### config.mk
export PLATFORM = ihp-sg13g2
export DESIGN_NAME = rule_truth_table_sweeper
export DESIGN_NICKNAME = d
export VERILOG_FILES = /design/src/rtl/rule_truth_table_sweeper.sv
export SDC_FILE = /design/constraint.sdc
export NUM_CORES = 1
export LEC_CHECK = 0
export BUFFER_PORTS_ARGS = -buffer_cell sg13g2_buf_4
export CAP_MARGIN = 20
export CORE_ASPECT_RATIO = 0.7
export CORE_MARGIN = 22
export CORE_UTILIZATION = 52
export DETAILED_ROUTE_END_ITERATION = 8
export PLACE_DENSITY = 0.77
export SETUP_SLACK_MARGIN = 0.3
export SLEW_MARGIN = 5
export SYNTH_ARGS = -nofsm -noshare
export SYNTH_HDL_FRONTEND = slang
export SYNTH_SLANG_ARGS = --single-unit
### constraint.sdc
create_clock -name clk -period 1.1 [get_ports clk]
set_input_delay 0.275 -clock clk [delete_from_list [all_inputs] [get_ports clk]]
set_output_delay 0.275 -clock clk [all_outputs]
set_load 0.01 [all_outputs]
### src/rtl/rule_truth_table_sweeper.sv
// rule_truth_table_sweeper
// Characterises a 3-input rule block. The sweeper drives {in1,in2,in3} through
// 000..111 and holds each combination for a settle window. It then takes a
// majority vote over several samples of the block's out and builds the 8-bit
// rule word, which it compares against an expected code.
//
// Handshake: start is a level that is accepted only in IDLE, on the edge that
// sees it high. abort (when start is not also accepted) cancels a running
// sweep on the next edge. done is a single-cycle pulse in FINISH, and
// rule_word/match are already valid in that cycle.
module rule_truth_table_sweeper #(
    parameter int SETTLE_CYCLES = 4,
    parameter int SAMPLES       = 3
) (
    input  logic       clk,
    input  logic       rst,
    input  logic       start,
    input  logic       abort,
    input  logic [7:0] expected,
    input  logic       dut_out,
    output logic       in1,
    output logic       in2,
    output logic       in3,
    output logic       busy,
    output logic       done,
    output logic [7:0] rule_word,
    output logic       match,
    output logic [1:0] dbg_state
);

    localparam int            CW          = $clog2(SAMPLES + 1);
    localparam int            HALF        = SAMPLES / 2;
    localparam logic [7:0]    SETTLE_LOAD = 8'(SETTLE_CYCLES - 1);
    localparam logic [CW-1:0] SAMPLE_LAST = CW'(SAMPLES - 1);
    localparam logic [CW-1:0] VOTE_HALF   = CW'(HALF);

    typedef enum logic [1:0] {
        S_IDLE   = 2'd0,
        S_SETTLE = 2'd1,
        S_SAMPLE = 2'd2,
        S_FINISH = 2'd3
    } state_t;

    state_t        r_state;
    state_t        w_state_next;
    logic [2:0]    r_idx;
    logic [7:0]    r_settle;
    logic [CW-1:0] r_scnt;
    logic [CW-1:0] r_ones;
    logic [7:0]    r_shadow;
    logic [7:0]    r_exp;
    logic [7:0]    r_rule_word;
    logic          r_match;

    logic [CW-1:0] w_ones_sum;
    logic          w_vote;
    logic          w_last_sample;
    logic          w_accept;
    logic [7:0]    w_shadow_next;

    // The vote includes the sample taken on the current edge.
    assign w_ones_sum    = r_ones + CW'(dut_out);
    assign w_vote        = (w_ones_sum > VOTE_HALF);
    assign w_last_sample = (r_state == S_SAMPLE) && (r_scnt == SAMPLE_LAST);
    assign w_accept      = (r_state == S_IDLE) && start && !abort;

    // Shadow word with the current combination's voted bit merged in.
    always_comb begin
        w_shadow_next = r_shadow;
        w_shadow_next[3'd7 - r_idx] = w_vote;
    end

    // State register.
    always_ff @(posedge clk) begin
        if (rst) begin
            r_state <= S_IDLE;
        end else begin
            r_state <= w_state_next;
        end
    end

    // Next-state logic and state-decoded status outputs.
    always_comb begin
        w_state_next = r_state;
        busy         = 1'b0;
        done         = 1'b0;
        case (r_state)
            S_IDLE: begin
                if (w_accept) begin
                    w_state_next = S_SETTLE;
                end
            end
            S_SETTLE: begin
                busy = 1'b1;
                if (abort) begin
                    w_state_next = S_IDLE;
                end else if (r_settle == 8'd0) begin
                    w_state_next = S_SAMPLE;
                end
            end
            S_SAMPLE: begin
                busy = 1'b1;
                if (abort) begin
                    w_state_next = S_IDLE;
                end else if (w_last_sample) begin
                    w_state_next = (r_idx == 3'd7) ? S_FINISH : S_SETTLE;
                end
            end
            S_FINISH: begin
                done         = 1'b1;
                w_state_next = S_IDLE;
            end
            default: begin
                w_state_next = S_IDLE;
            end
        endcase
    end

    // Datapath: combination index, settle/sample counters, vote and results.
    always_ff @(posedge clk) begin
        if (rst) begin
            r_idx       <= 3'd0;
            r_settle    <= 8'd0;
            r_scnt      <= '0;
            r_ones      <= '0;
            r_shadow    <= 8'h00;
            r_exp       <= 8'h00;
            r_rule_word <= 8'h00;
            r_match     <= 1'b0;
        end else begin
            case (r_state)
                S_IDLE: begin
                    r_idx <= 3'd0;
                    if (w_accept) begin
                        r_exp    <= expected;
                        r_settle <= SETTLE_LOAD;
                        r_scnt   <= '0;
                        r_ones   <= '0;
                    end
                end
                S_SETTLE: begin
                    if (abort) begin
                        r_idx <= 3'd0;
                    end else if (r_settle != 8'd0) begin
                        r_settle <= r_settle - 8'd1;
                    end
                end
                S_SAMPLE: begin
                    if (abort) begin
                        r_idx  <= 3'd0;
                        r_scnt <= '0;
                        r_ones <= '0;
                    end else if (w_last_sample) begin
                        r_shadow <= w_shadow_next;
                        r_scnt   <= '0;
                        r_ones   <= '0;
                        if (r_idx == 3'd7) begin
                            r_rule_word <= w_shadow_next;
                            r_match     <= (w_shadow_next == r_exp);
                        end else begin
                            r_idx    <= r_idx + 3'd1;
                            r_settle <= SETTLE_LOAD;
                        end
                    end else begin
                        r_scnt <= r_scnt + CW'(1);
                        r_ones <= w_ones_sum;
                    end
                end
                S_FINISH: begin
                    r_idx <= 3'd0;
                end
                default: begin
                    r_idx <= 3'd0;
                end
            endcase
        end
    end

    assign in1       = r_idx[2];
    assign in2       = r_idx[1];
    assign in3       = r_idx[0];
    assign rule_word = r_rule_word;
    assign match     = r_match;
    assign dbg_state = r_state;

endmodule
# Word level (Yosys, flattened, before mapping)
# Cells that the tools add are included.
# totals
regBits,42
inputBits,13
out_inout_bits,16
elab_cells,84
# op_classes
n_addsub,5
order_cmp,3
n_eq_ne,16
muxes,31
n_bitwise,1
reduce_logical,19
# op_table
cell,count
8-bit 2-to-1 mux,6
8-bit case mux with 3 select lines,1
2-bit 2-to-1 mux,11
2-bit != test (second input constant),7
3-bit 2-to-1 mux,4
3-bit != test (second input constant),3
3-bit case mux with 3 select lines,1
3-bit AND reduction,3
8-bit bitwise mux,1
8-bit equality test,1
8-bit logical NOT,1
2-bit case mux with 2 select lines,2
2-bit case mux with 4 select lines,1
8-bit nonzero test,1
8-bit by 1-bit subtractor with 8-bit output (second input constant),1
7-bit AND reduction,1
2-bit equality test (second input constant),3
1-bit logical AND,4
3-bit by 4-bit < comparator with 1-bit output (second input constant),1
2-bit AND reduction,2
4-bit AND reduction,1
2-bit OR reduction,2
3-bit by 1-bit adder with 3-bit output (second input constant),1
1-bit demux with 3-bit select,1
13 further kinds,15

# Longest topological paths before layout
# Gate-level depths: netlist (run 1).
# logic_depth
depth_word,7
mapped_depth,6
mapped_depth_nobuf,5

# Worst setup path after synthesis (run 1)
# No wires, ideal clock.
# synth_path
path_type,register to register
start,"register r_state[0], in the netlist dbg_state[0]"
end,register r_settle[1]
setup_time_ns,0.138
t_arrival_ns,0.906
t_required_ns,0.962
path_slack_ns,0.056
path_stages_with_launch,7
n_path_buf,1
synth_period_minus_slack_ns,1.044
path_cell_list,dfrbpq_1 -> buf_2 -> nor3_1 -> or2_1 -> a21o_1 -> a21o_1 -> a221oi_1
# synth_via
elab_chain_len,5
elab_cells_between_ends,15
classes_between,eq/ne (8); mux (1); reduce/logical (6)
# synth_rtl
item,line,source
from (decl),44,state_t r_state;
from (signal assigned),78,r_state <= w_state_next;
2-bit logical NOT,"65, 131",
1-bit logical AND (2 in series),65,assign w_accept = (r_state == S_IDLE) && start && !abort;
2-bit != test (no source line),n/a,
7-bit AND reduction (no source line),n/a,
to (signal assigned),145,r_settle <= r_settle - 8'd1;
to (decl),47,logic [7:0] r_settle;
# Several ways; a longest one is shown, not always the timed one.
# A chain may end at the register's enable or synchronous reset.

# Worst setup path after layout (run 1)
# layout_path
start,register r_scnt[1]
end,register r_shadow[4]
# layout_via
elab_chain_len,3
# layout_rtl
item,line,source
from (decl),48,logic [CW-1:0] r_scnt;
from (signal assigned),165,r_scnt <= r_scnt + CW'(1);
2-bit equality test,64,assign w_last_sample = (r_state == S_SAMPLE) && (r_scnt == SAMPLE_LAST);
1-bit logical AND,64,
3-bit AND reduction (no source line),n/a,
to (signal assigned),154,r_shadow <= w_shadow_next;
to (decl),50,logic [7:0] r_shadow;
# Every way passes these cells.

==> qor.csv, run 1 <==
metric,value,unit
drt_pre_antenna_iters,4,
die_x,151.3,um
synth.distinct_cells,32,
path_cells,nor2b_2 -> nand3_1 -> buf_4 -> or3_1 -> mux2_1 -> and2_1,
drive_gt1_frac,0.4055,
num_rows,19,
clockPowerShare,0.224,
arrival,1.25,ns
place_area,0.005220,mm^2
ys_seq_area_frac,0.4792,
route.detailed.drc,0,
skew,0.01097,ns
rsz0062_at_grt,true,
cts_tree,done,
leakage,136.6,nW
area_growth,56.58,%
yosysMostFrequentCell,dfrbpq_1,
viasPerCell,5.661,
switchingPower,0.5641,mW
seqPwrFrac,0.668,
crit_slowest_cell,dfrbpq_2,
synthCells,269,
regArea,0.002043,mm^2
setup.worst_path.class,reg -> reg,
dr_total_vias,2485,
grt_usage,0.07080,
grt_max_degree,9,
multi_input_area,0.002288,mm^2
final_hold_viol_count,0,
design_area,0.006563,mm^2
antenna_cells,0,
power.internal,2.532,mW
place.gp.congestion,0.4938,
cts-root-buf,buf_4,
hpwl,5892,um
synth_common_cells,"dfrbpq_1, nand2_1, a21oi_1",
setup_ws,-0.03677,ns
finalSetupViolCount,5,
core_area,0.007688,mm^2
start_kind,flop,
clock-sinks,41,
vdd_drop_max,0.006687,V
combPwrFrac,0.108,
drv_slew,0,
syn_area,0.004191,mm^2
maxCapViolCount,0,
ys_top_cells_by_area,"dfrbpq_1, nand2_1, a21oi_1",
layout.nets,447,
power,3.096,mW
antenna_found_initial,0,
yosys.area.top_type,dfrbpq_1,
ctsLongestPathBuffers,2,
pin_count,29,
fp.dieH,119.1,um
fill_cells,246,
netSwitchingFraction,0.1822,
yosys_register_bits,41,
slew-limit-headroom,0.9036,
synth_top_area_frac,0.4792,
fmax,879.7,MHz
ctsHoldBuffers,0,
period_share,1.033,
crit_family,simple AND/OR/NAND/NOR gates,
worst_pin_slew,0.2417,ns
min_period,1.137,ns
numPortBuffers,28,
synth_ff_type,dfrbpq_1,
grt_pass1_vias,2461,
htree_num_levels,3,
cts_buffers,9,
status,finished with violations,
clk_latency,0.23,ns
die_area,0.01802,mm^2
power_density,471.8,mW/mm^2
violations,negative setup slack,
routed_wl,10520,um
path_clk_slew,0.05,ns
max_stage_delay,0.19,ns
antenna_left,0,
grt-ovfl-total,0,
drt-initial-drc-count,146,
critPathMaxFanout,6,
syn_area_per_cell,15.58,um^2
worstPathRequired,1.21,ns
end_kind,flop,
critPathBufInv,1,
min_path_type,in -> reg,
wl_per_cell,23.97,um
nWellTaps,0,
yosysWarnings,1,
initial_core_util,0.5452,
drv_fanout,0,
grt_pass1_wl,14580,um
## cells in the final DEF (no fill, tap or decap), types with 4 or more instances in the layout
cell and count:
a22oi_1 4, xor2_1 7, nand2_2 26, buf_8 35, o21ai_1 15, buf_1 58, dfrbpq_1 22, nor2b_2 4
inv_1 18, nand3_1 7, nand2_1 14, and2_1 4, dfrbpq_2 19, nand2b_1 6, a221oi_1 4, buf_4 25
a21oi_2 19, a21oi_1 9, nand3b_1 4, nor2_2 13, buf_2 18, nor2_1 15, mux2_1 9, nor3_1 5
a21o_1 5, nor3_2 10, tiehi 41
## per-layer routing
| metal | vias up | wire (um) | global-route usage |
|---|---|---|---|
| Metal5 | - | 81 | 0 |
| Metal4 | 9 | 771 | 0.005729 |
| Metal3 | 102 | 4227 | 0.1063 |
| Metal2 | 1132 | 5441 | 0.1828 |
| Metal1 | 1242 | - | - |
## per-stage QoR
| stage | util | std cells | setup TNS [ns] | hold WS (ns) | worst slack, ns |
|---|---|---|---|---|---|
| finish | 0.8537 | 439 | -0.1133 | 0.2118 | -0.03677 |
| global route | 0.8537 | 439 | -0.9194 | 0.1836 | -0.1152 |
| CTS | 0.7933 | 422 | 0 | 0.1927 | 0.05416 |
| detailed placement | 0.6790 | 366 | -0.1951 | 0.2756 | -0.04629 |
| global placement | 0.6790 | 366 | -0.1055 | 0.2743 | -0.02544 |
| floorplan | - | 309 | 0 | 0.2594 | 0.07144 |
## cell type report
cell class	instances	share of cell area
multi-input cells	201	0.3486
flip-flops and latches	41	0.3113
repair buffers	128	0.2571
tie cells	41	0.04534
clock buffers	9	0.01991
inverters	12	0.01189
clock inverters	7	0.005806
## what timing repair did
item / in CTS / in global routing
gates resized for setup: 78 / 54
setup buffers: 40 / 17
pin swaps: 42 / 27
endpoints found under the setup margin: 57 / 57
## worst min-delay path: stages
cell and delay [ns]:
buf_4 0.06, nand2_2 0.03, a21oi_2 0.04
## power groups by stage
stage               sequential, mW  combinational [mW]  clock, mW
finish                        2.07               0.335      0.693
global route                  2.07               0.361      0.769
CTS                           2.07               0.273      0.695
detailed placement            2.09               0.212          0
global placement              2.09               0.207          0
floorplan                     2.09               0.138          0
## worst paths after layout
check / from / end / slack, ns / cells past startpoint
worst min register to register: r_exp[1] / r_exp[1] / 0.31 / 2
worst max-delay path: r_scnt[1] / r_shadow[4] / -0.04 / 6
worst min-delay path: expected[4] / r_exp[4] / 0.21 / 3
worst max register to register: r_scnt[1] / r_shadow[4] / -0.04 / 6
## cell families (layout without fill, tap and decap cells)
| family | after synthesis | after routing | share of synthesized area |
|---|---|---|---|
| XOR/XNOR | 9 | 9 | 0.03117 |
| multiplexers | 9 | 9 | 0.03896 |
| AO/OA/AOI/OAI | 56 | 56 | 0.1337 |
| AND/OR/NAND/NOR | 127 | 127 | 0.2671 |
| flip-flops | 41 | 41 | 0.4792 |
| buffers and inverters | 26 | 156 | 0.04805 |
| other | 1 | 41 | 0.001732 |
## registers in the layout, indices dropped and copies added, names as in the netlist
register   cells
rule_word      8
r_shadow       7
r_scnt         2
r_exp          8
r_ones         2
r_idx          3
match          1
r_settle       8
dbg_state      2
Note: power is estimated with default switching activity, not from simulation.
==> run 2: changes to the inputs <==
--- a/config.mk
+++ b/config.mk
@@ -5,13 +5,14 @@
 export SDC_FILE = /design/constraint.sdc
 export NUM_CORES = 1
 export LEC_CHECK = 0
+export ABC_AREA = 1
 export BUFFER_PORTS_ARGS = -buffer_cell sg13g2_buf_4
 export CAP_MARGIN = 20
 export CORE_ASPECT_RATIO = 0.7
 export CORE_MARGIN = 22
-export CORE_UTILIZATION = 52
+export CORE_UTILIZATION = 53
 export DETAILED_ROUTE_END_ITERATION = 8
-export PLACE_DENSITY = 0.77
+export PLACE_DENSITY = 0.78
 export SETUP_SLACK_MARGIN = 0.3
 export SLEW_MARGIN = 5
 export SYNTH_ARGS = -nofsm -noshare
==> run 2 against run 1 <==
Compared with the run above:
- the run still ends with negative setup slack unresolved
- via count is 24% higher
- critical path type unchanged
- non-clock buffer count is 23 higher
- combinational power is 120% higher
- synthesized cell count is 12% higher
- final cell count is 14% higher
- largest power group unchanged
- first-iteration DRC count is 130% higher
- critical endpoint is now r_shadow[0]
==> qor.csv, run 2 <==
metric,value,unit
netSwitchingFraction,0.2341,
mostFrequentLayoutCells,"buf_1, tiehi, inv_1, nand2_1, nand2_2",
clock-sinks,42,
power_density,532.6,mW/mm^2
path_cells,inv_4 -> nand2_2 -> buf_1 -> nor2_2 -> nand2_2 -> nor2_2 -> buf_8 -> inv_8 -> o21ai_1 -> a21oi_1,
leakage,132.3,nW
synthCells,300,
fp.dieH,119.4,um
core_area,0.007722,mm^2
worst_pin_slew,0.2479,ns
viasPerCell,6.162,
route.detailed.drc,0,
antenna_found_initial,0,
clockPowerShare,0.201,
crit_slowest_cell,dfrbpq_2,
drv_fanout,0,
drt-initial-drc-count,335,
synth_common_cells,"nand2_1, dfrbpq_1, a21oi_1",
wl_per_cell,28.27,um
nWellTaps,0,
ys_top_cells_by_area,"dfrbpq_1, nand2_1, a21oi_1",
power.internal,2.800,mW
syn_area_per_cell,14.36,um^2
layout.nets,508,
drv_slew,0,
place.gp.congestion,0.4932,
syn_area,0.004309,mm^2
instances_no_fill,500,
grt-ovfl-total,0,
grt_pass1_wl,16640,um
path_clk_slew,0.05,ns
hpwl,6658,um
final_hold_viol_count,0,
routed_wl,14140,um
cts_buffers,9,
layout_commonest_cell,buf_1,
finalSetupViolCount,33,
max_stage_delay,0.21,ns
grt_pass1_vias,2551,
die_x,151.8,um
switchingPower,0.8559,mW
num_rows,19,
startpoint,dbg_state[0],
grt_usage,0.08134,
worstPathRequired,1.21,ns
antenna_cells,0,
end_kind,flop,
initial_core_util,0.5580,
cts-root-buf,buf_4,
synth_top_area_frac,0.4775,
setup.worst_path.class,reg -> reg,
die_area,0.01813,mm^2
ctsLongestPathBuffers,2,
yosys_register_bits,42,
yosysMostFrequentCell,nand2_1,
ys_seq_area_frac,0.4775,
start_kind,flop,
drive_gt1_frac,0.3800,
vdd_drop_max,0.005430,V
yosysWarnings,1,
critPathMaxFanout,4,
htree_num_levels,3,
dp.cells,426,
violations,negative setup slack,
slew-limit-headroom,0.9011,
status,finished with violations,
combPwrFrac,0.203,
arrival,1.40,ns
min_path_type,in -> reg,
antenna_left,0,
numPortBuffers,28,
maxCapViolCount,0,
dr_total_vias,3081,
clk_latency,0.25,ns
r2r_cells,10,
r2r_end,r_shadow[0],
power,3.656,mW
grt_max_degree,9,
period_share,1.172,
fmax,776.0,MHz
area_growth,59.28,%
seqPwrFrac,0.596,
synth_ff_type,dfrbpq_1,
yosys.area.top_type,dfrbpq_1,
min_period,1.289,ns
cts_tree,done,
r2r-start,dbg_state[0],
rrSetupSlack,-0.19,ns
skew,0.01599,ns
synth.distinct_cells,28,
setup_ws,-0.1887,ns
rsz0062_at_grt,true,
pin_count,29,
drt_pre_antenna_iters,4,
cp-endpoint,r_shadow[0],
[run 2: changes by cell type in the layout (fill, tap and decap cells not counted), sizes merged, moves of 7 or more]
| cell | before | now |
|---|---|---|
| inv | 19 | 47 |
| a21oi | 28 | 42 |
| nand3 | 7 | 15 |
| mux2 | 9 | 0 |
| o21ai | 15 | 26 |
| nand2 | 40 | 60 |
| xor2 | 7 | 0 |
| buf | 137 | 161 |
[run 2: metal layers]
layer,wire [um],part of all wire,track usage
Metal3,5363,0.38,0.1233
Metal4,2091,0.15,0.002083
Metal2,6671,0.47,0.2130
Metal5,8,0.00057,0
[run 2: what timing repair did]
item,in CTS,in global routing
pin swaps,18,32
hold buffers,0,0
hold endpoints to repair,0,0
setup buffers,35,23
endpoints found under the setup margin,58,58
resized for setup,67,44
gates cloned,0,0
[run 2: how the worst min path moves through the flow]
| stage | startpoint | end | slack (ns) | cells after the start |
|---|---|---|---|---|
| 6_report | rst | r_settle[5] | 0.19 | 2 |
| 5_1_grt | rst | r_settle[5] | 0.16 | 2 |
| 4_1_cts | rst | r_settle[5] | 0.18 | 2 |
| 3_5_place_dp | rule_word[0] | rule_word[0] | 0.29 | 2 |
| 3_3_place_gp | rule_word[0] | rule_word[0] | 0.29 | 2 |
| 2_1_floorplan | r_shadow[0] | r_shadow[0] | 0.27 | 2 |
[run 2: kinds of logic after synthesis]
group / share of synthesized area
AO/OA/AOI/OAI: 0.1642
XOR/XNOR: 0.01347
AND/OR/NAND/NOR: 0.2670
other: 0.001684
flip-flops: 0.4775
buffers and inverters: 0.07621
[run 2: power groups by stage]
stage                     clock, mW  combinational, mW  sequential (mW)
after floorplan                   0              0.290             2.20
after global placement            0              0.456             2.20
after detailed placement          0              0.467             2.20
after CTS                     0.710              0.568             2.17
after global routing          0.801              0.790             2.18
final                         0.735              0.740             2.18
[run 2: layout make-up]
type                       instances  area [um^2]
sequential                        42         2088
clock buffer                      10        137.9
clock inverter                     6        32.66
fill                             201        858.2
multi-input combinational        208         2143
tie                               42        304.8
inverter                          41        284.9
timing repair buffer             151         1872
[run 2: stage by stage]
step | TNS, ns | hold slack, ns | utilization | setup slack [ns] | area [um^2]
after global routing | -6.150 | 0.1615 | 0.8889 | -0.2587 | 6864
after detailed placement | -0.4747 | 0.2891 | 0.7155 | -0.1888 | 5525
after global placement | -0.2660 | 0.2882 | 0.7155 | -0.1377 | 5525
final | -3.836 | 0.1865 | 0.8889 | -0.1887 | 6864
after CTS | -0.3273 | 0.1804 | 0.8259 | -0.05522 | 6378
after floorplan | -0.002179 | 0.2692 | - | -0.002179 | 4717
[run 2: critical path: cells and delay by family, from the launching register on]
family / cells / cell delay (ns)
and+or+nand+nor: 4 / 0.40
buffers and inverters: 4 / 0.28
AOI/OAI and AO/OA: 2 / 0.27
DFF: 1 / 0.21
==> run 3: changes to the inputs <==
--- a/config.mk
+++ b/config.mk
@@ -10,9 +10,9 @@
 export CAP_MARGIN = 20
 export CORE_ASPECT_RATIO = 0.7
 export CORE_MARGIN = 22
-export CORE_UTILIZATION = 53
+export CORE_UTILIZATION = 63
 export DETAILED_ROUTE_END_ITERATION = 8
-export PLACE_DENSITY = 0.78
+export PLACE_DENSITY = 0.87
 export SETUP_SLACK_MARGIN = 0.3
 export SLEW_MARGIN = 5
 export SYNTH_ARGS = -nofsm -noshare
==> constraint.sdc (replaced) <==
create_clock -name clk -period 1.5 [get_ports clk]
set_input_delay 0.375 -clock clk [delete_from_list [all_inputs] [get_ports clk]]
set_output_delay 0.375 -clock clk [all_outputs]
set_load 0.01 [all_outputs]
==> run 3 against run 2 <==
Compared with the run above:
- the run now ends clean
- sequential power shrank 27%
- clock power shrank 32%
- global-route usage shrank 0.50 points
- hold slack gained 0.12 ns
- first-iteration DRC count shrank 52%
- power shrank 30%
- wire length shrank 32%
- critical path type unchanged
- largest cell class is now registers
- largest power group unchanged
==> qor.csv, run 3 (synthesis gave the netlist of run 2 again) <==
metric,value,unit
regArea,0.002076,mm^2
grt_pass1_vias,2314,
place_ws,0.06417,ns
initial_core_util,0.6436,
grtUsagemetal3,0.1241,
grt_usage,0.07636,
pin_count,29,
combPwrFrac,0.184,
power,2.570,mW
period_share,0.8740,
worst_pin_slew,0.2173,ns
route.detailed.drc,0,
rrSetupSlack,0.19,ns
power_density,443.8,mW/mm^2
skew,0.009493,ns
end_kind,flop,
ctsLongestPathBuffers,2,
netSwitchingFraction,0.2161,
clock-sinks,42,
htree_num_levels,3,
place.gp.congestion,0.5010,
antenna_left,0,
critPathMaxFanout,3,
numPortBuffers,28,
clk_latency,0.24,ns
num_rows,18,
grt_pass1_wl,13670,um
rsz0062_at_grt,true,
wl_per_cell,21.92,um
grt_use_metal2,0.1879,
busiest_layer,Metal2,
vdd_drop_max,0.004572,V
start_kind,flop,
mostFrequentLayoutCells,"buf_1, tiehi, buf_4, inv_1, nand2_1",
r2r-start,r_settle[1],
switchingPower,0.5555,mW
grt_max_degree,9,
r2r_end,dbg_state[1],
drive_gt1_frac,0.2971,
power.internal,2.015,mW
place_area,0.005055,mm^2
drt_pre_antenna_iters,5,
path_clk_slew,0.05,ns
layout_commonest_cell,buf_1,
dr_total_vias,2518,
routed_wl,9666,um
hold_start,rst,
arrival,1.42,ns
whs_endpoint,match,
min_period,1.311,ns
ctsHoldBuffers,0,
setup_ws,0.1890,ns
slew-limit-headroom,0.9133,
antenna_cells,0,
viasPerCell,5.710,
nWellTaps,0,
cts-root-buf,buf_4,
worstPathRequired,1.61,ns
status,"finished, final reports clean",
worstHoldPathCells,2,
multi_input_area,0.002023,mm^2
tns,0,ns
core_area,0.006695,mm^2
leakage,104.0,nW
grt-ovfl-total,0,
setup.worst_path.class,reg -> reg,
fmax,762.8,MHz
maxCapViolCount,0,
cts_tree,done,
die_x,142.9,um
seqPwrFrac,0.622,
design_area,0.005792,mm^2
antenna_found_initial,0,
min_path_type,in -> reg,
fill_cells,217,
hpwl,6170,um
finalSetupViolCount,0,
layout.nets,450,
die_area,0.01617,mm^2
cts_buffers,9,
drt-initial-drc-count,162,
grtUsagemetal4,0.001790,
clockPowerShare,0.194,
drv_fanout,0,
r2r_cells,10,
fp.dieH,113.2,um
area_growth,34.40,%
final_hold_viol_count,0,
drv_slew,0,
## run 3: metal layers
metal   wire (um)  share of wire
Metal3       4165           0.43
Metal2       4712           0.49
Metal4        757          0.078
Metal5         31         0.0032
## run 3: how the worst max path moves through the flow
stage | cells past startpoint | slack, ns | from | to
2_1_floorplan | 9 | 0.29 | dut_out | match
3_3_place_gp | 10 | 0.11 | dut_out | match
3_5_place_dp | 10 | 0.06 | dut_out | match
4_1_cts | 10 | 0.29 | r_settle[2] | r_settle[5]
5_1_grt | 10 | 0.11 | r_settle[1] | r_settle[5]
6_report | 10 | 0.19 | r_settle[1] | dbg_state[1]
## run 3: per-stage QoR
stage            util  hold WS [ns]  std cells
3_3_place_gp   0.7550        0.2799        375
4_1_cts        0.8038        0.2986        407
5_1_grt        0.8650        0.2885        441
2_1_floorplan       -        0.2692        341
6_report       0.8650        0.3050        441
3_5_place_dp   0.7550        0.2884        375
## run 3: power groups by stage
stage / combinational (mW) / sequential [mW] / clock, mW
4_1_cts: 0.344 / 1.60 / 0.502
2_1_floorplan: 0.206 / 1.61 / 0
3_5_place_dp: 0.285 / 1.62 / 0
6_report: 0.472 / 1.60 / 0.499
5_1_grt: 0.516 / 1.60 / 0.542
3_3_place_gp: 0.275 / 1.61 / 0
## run 3: cell type report
type                            instances  area share
Clock inverter                          6    0.005639
Clock buffer                            9     0.02256
Timing Repair Buffer                   93      0.1660
Tie cell                               42     0.05263
Sequential cell                        42      0.3584
Multi-Input combinational cell        208      0.3493
Inverter                               41     0.04543
## run 3: worst max-delay path, cell delays in order, from the launching register on
cell      delay, ns
dfrbpq_2       0.20
nor3_2         0.12
nand2b_2       0.08
nor2_2         0.10
nand2b_2       0.09
nor2_2         0.08
buf_2          0.10
inv_2          0.03
o21ai_1        0.16
nand3_1        0.14
a21oi_1        0.08
## run 3: timing repair
action | 4_1_cts | 5_1_grt
setup buffers | 17 | 34
gates cloned | 0 | 0
resized for setup | 11 | 34
pin swaps | 7 | 19
setup endpoints to repair | 15 | 27
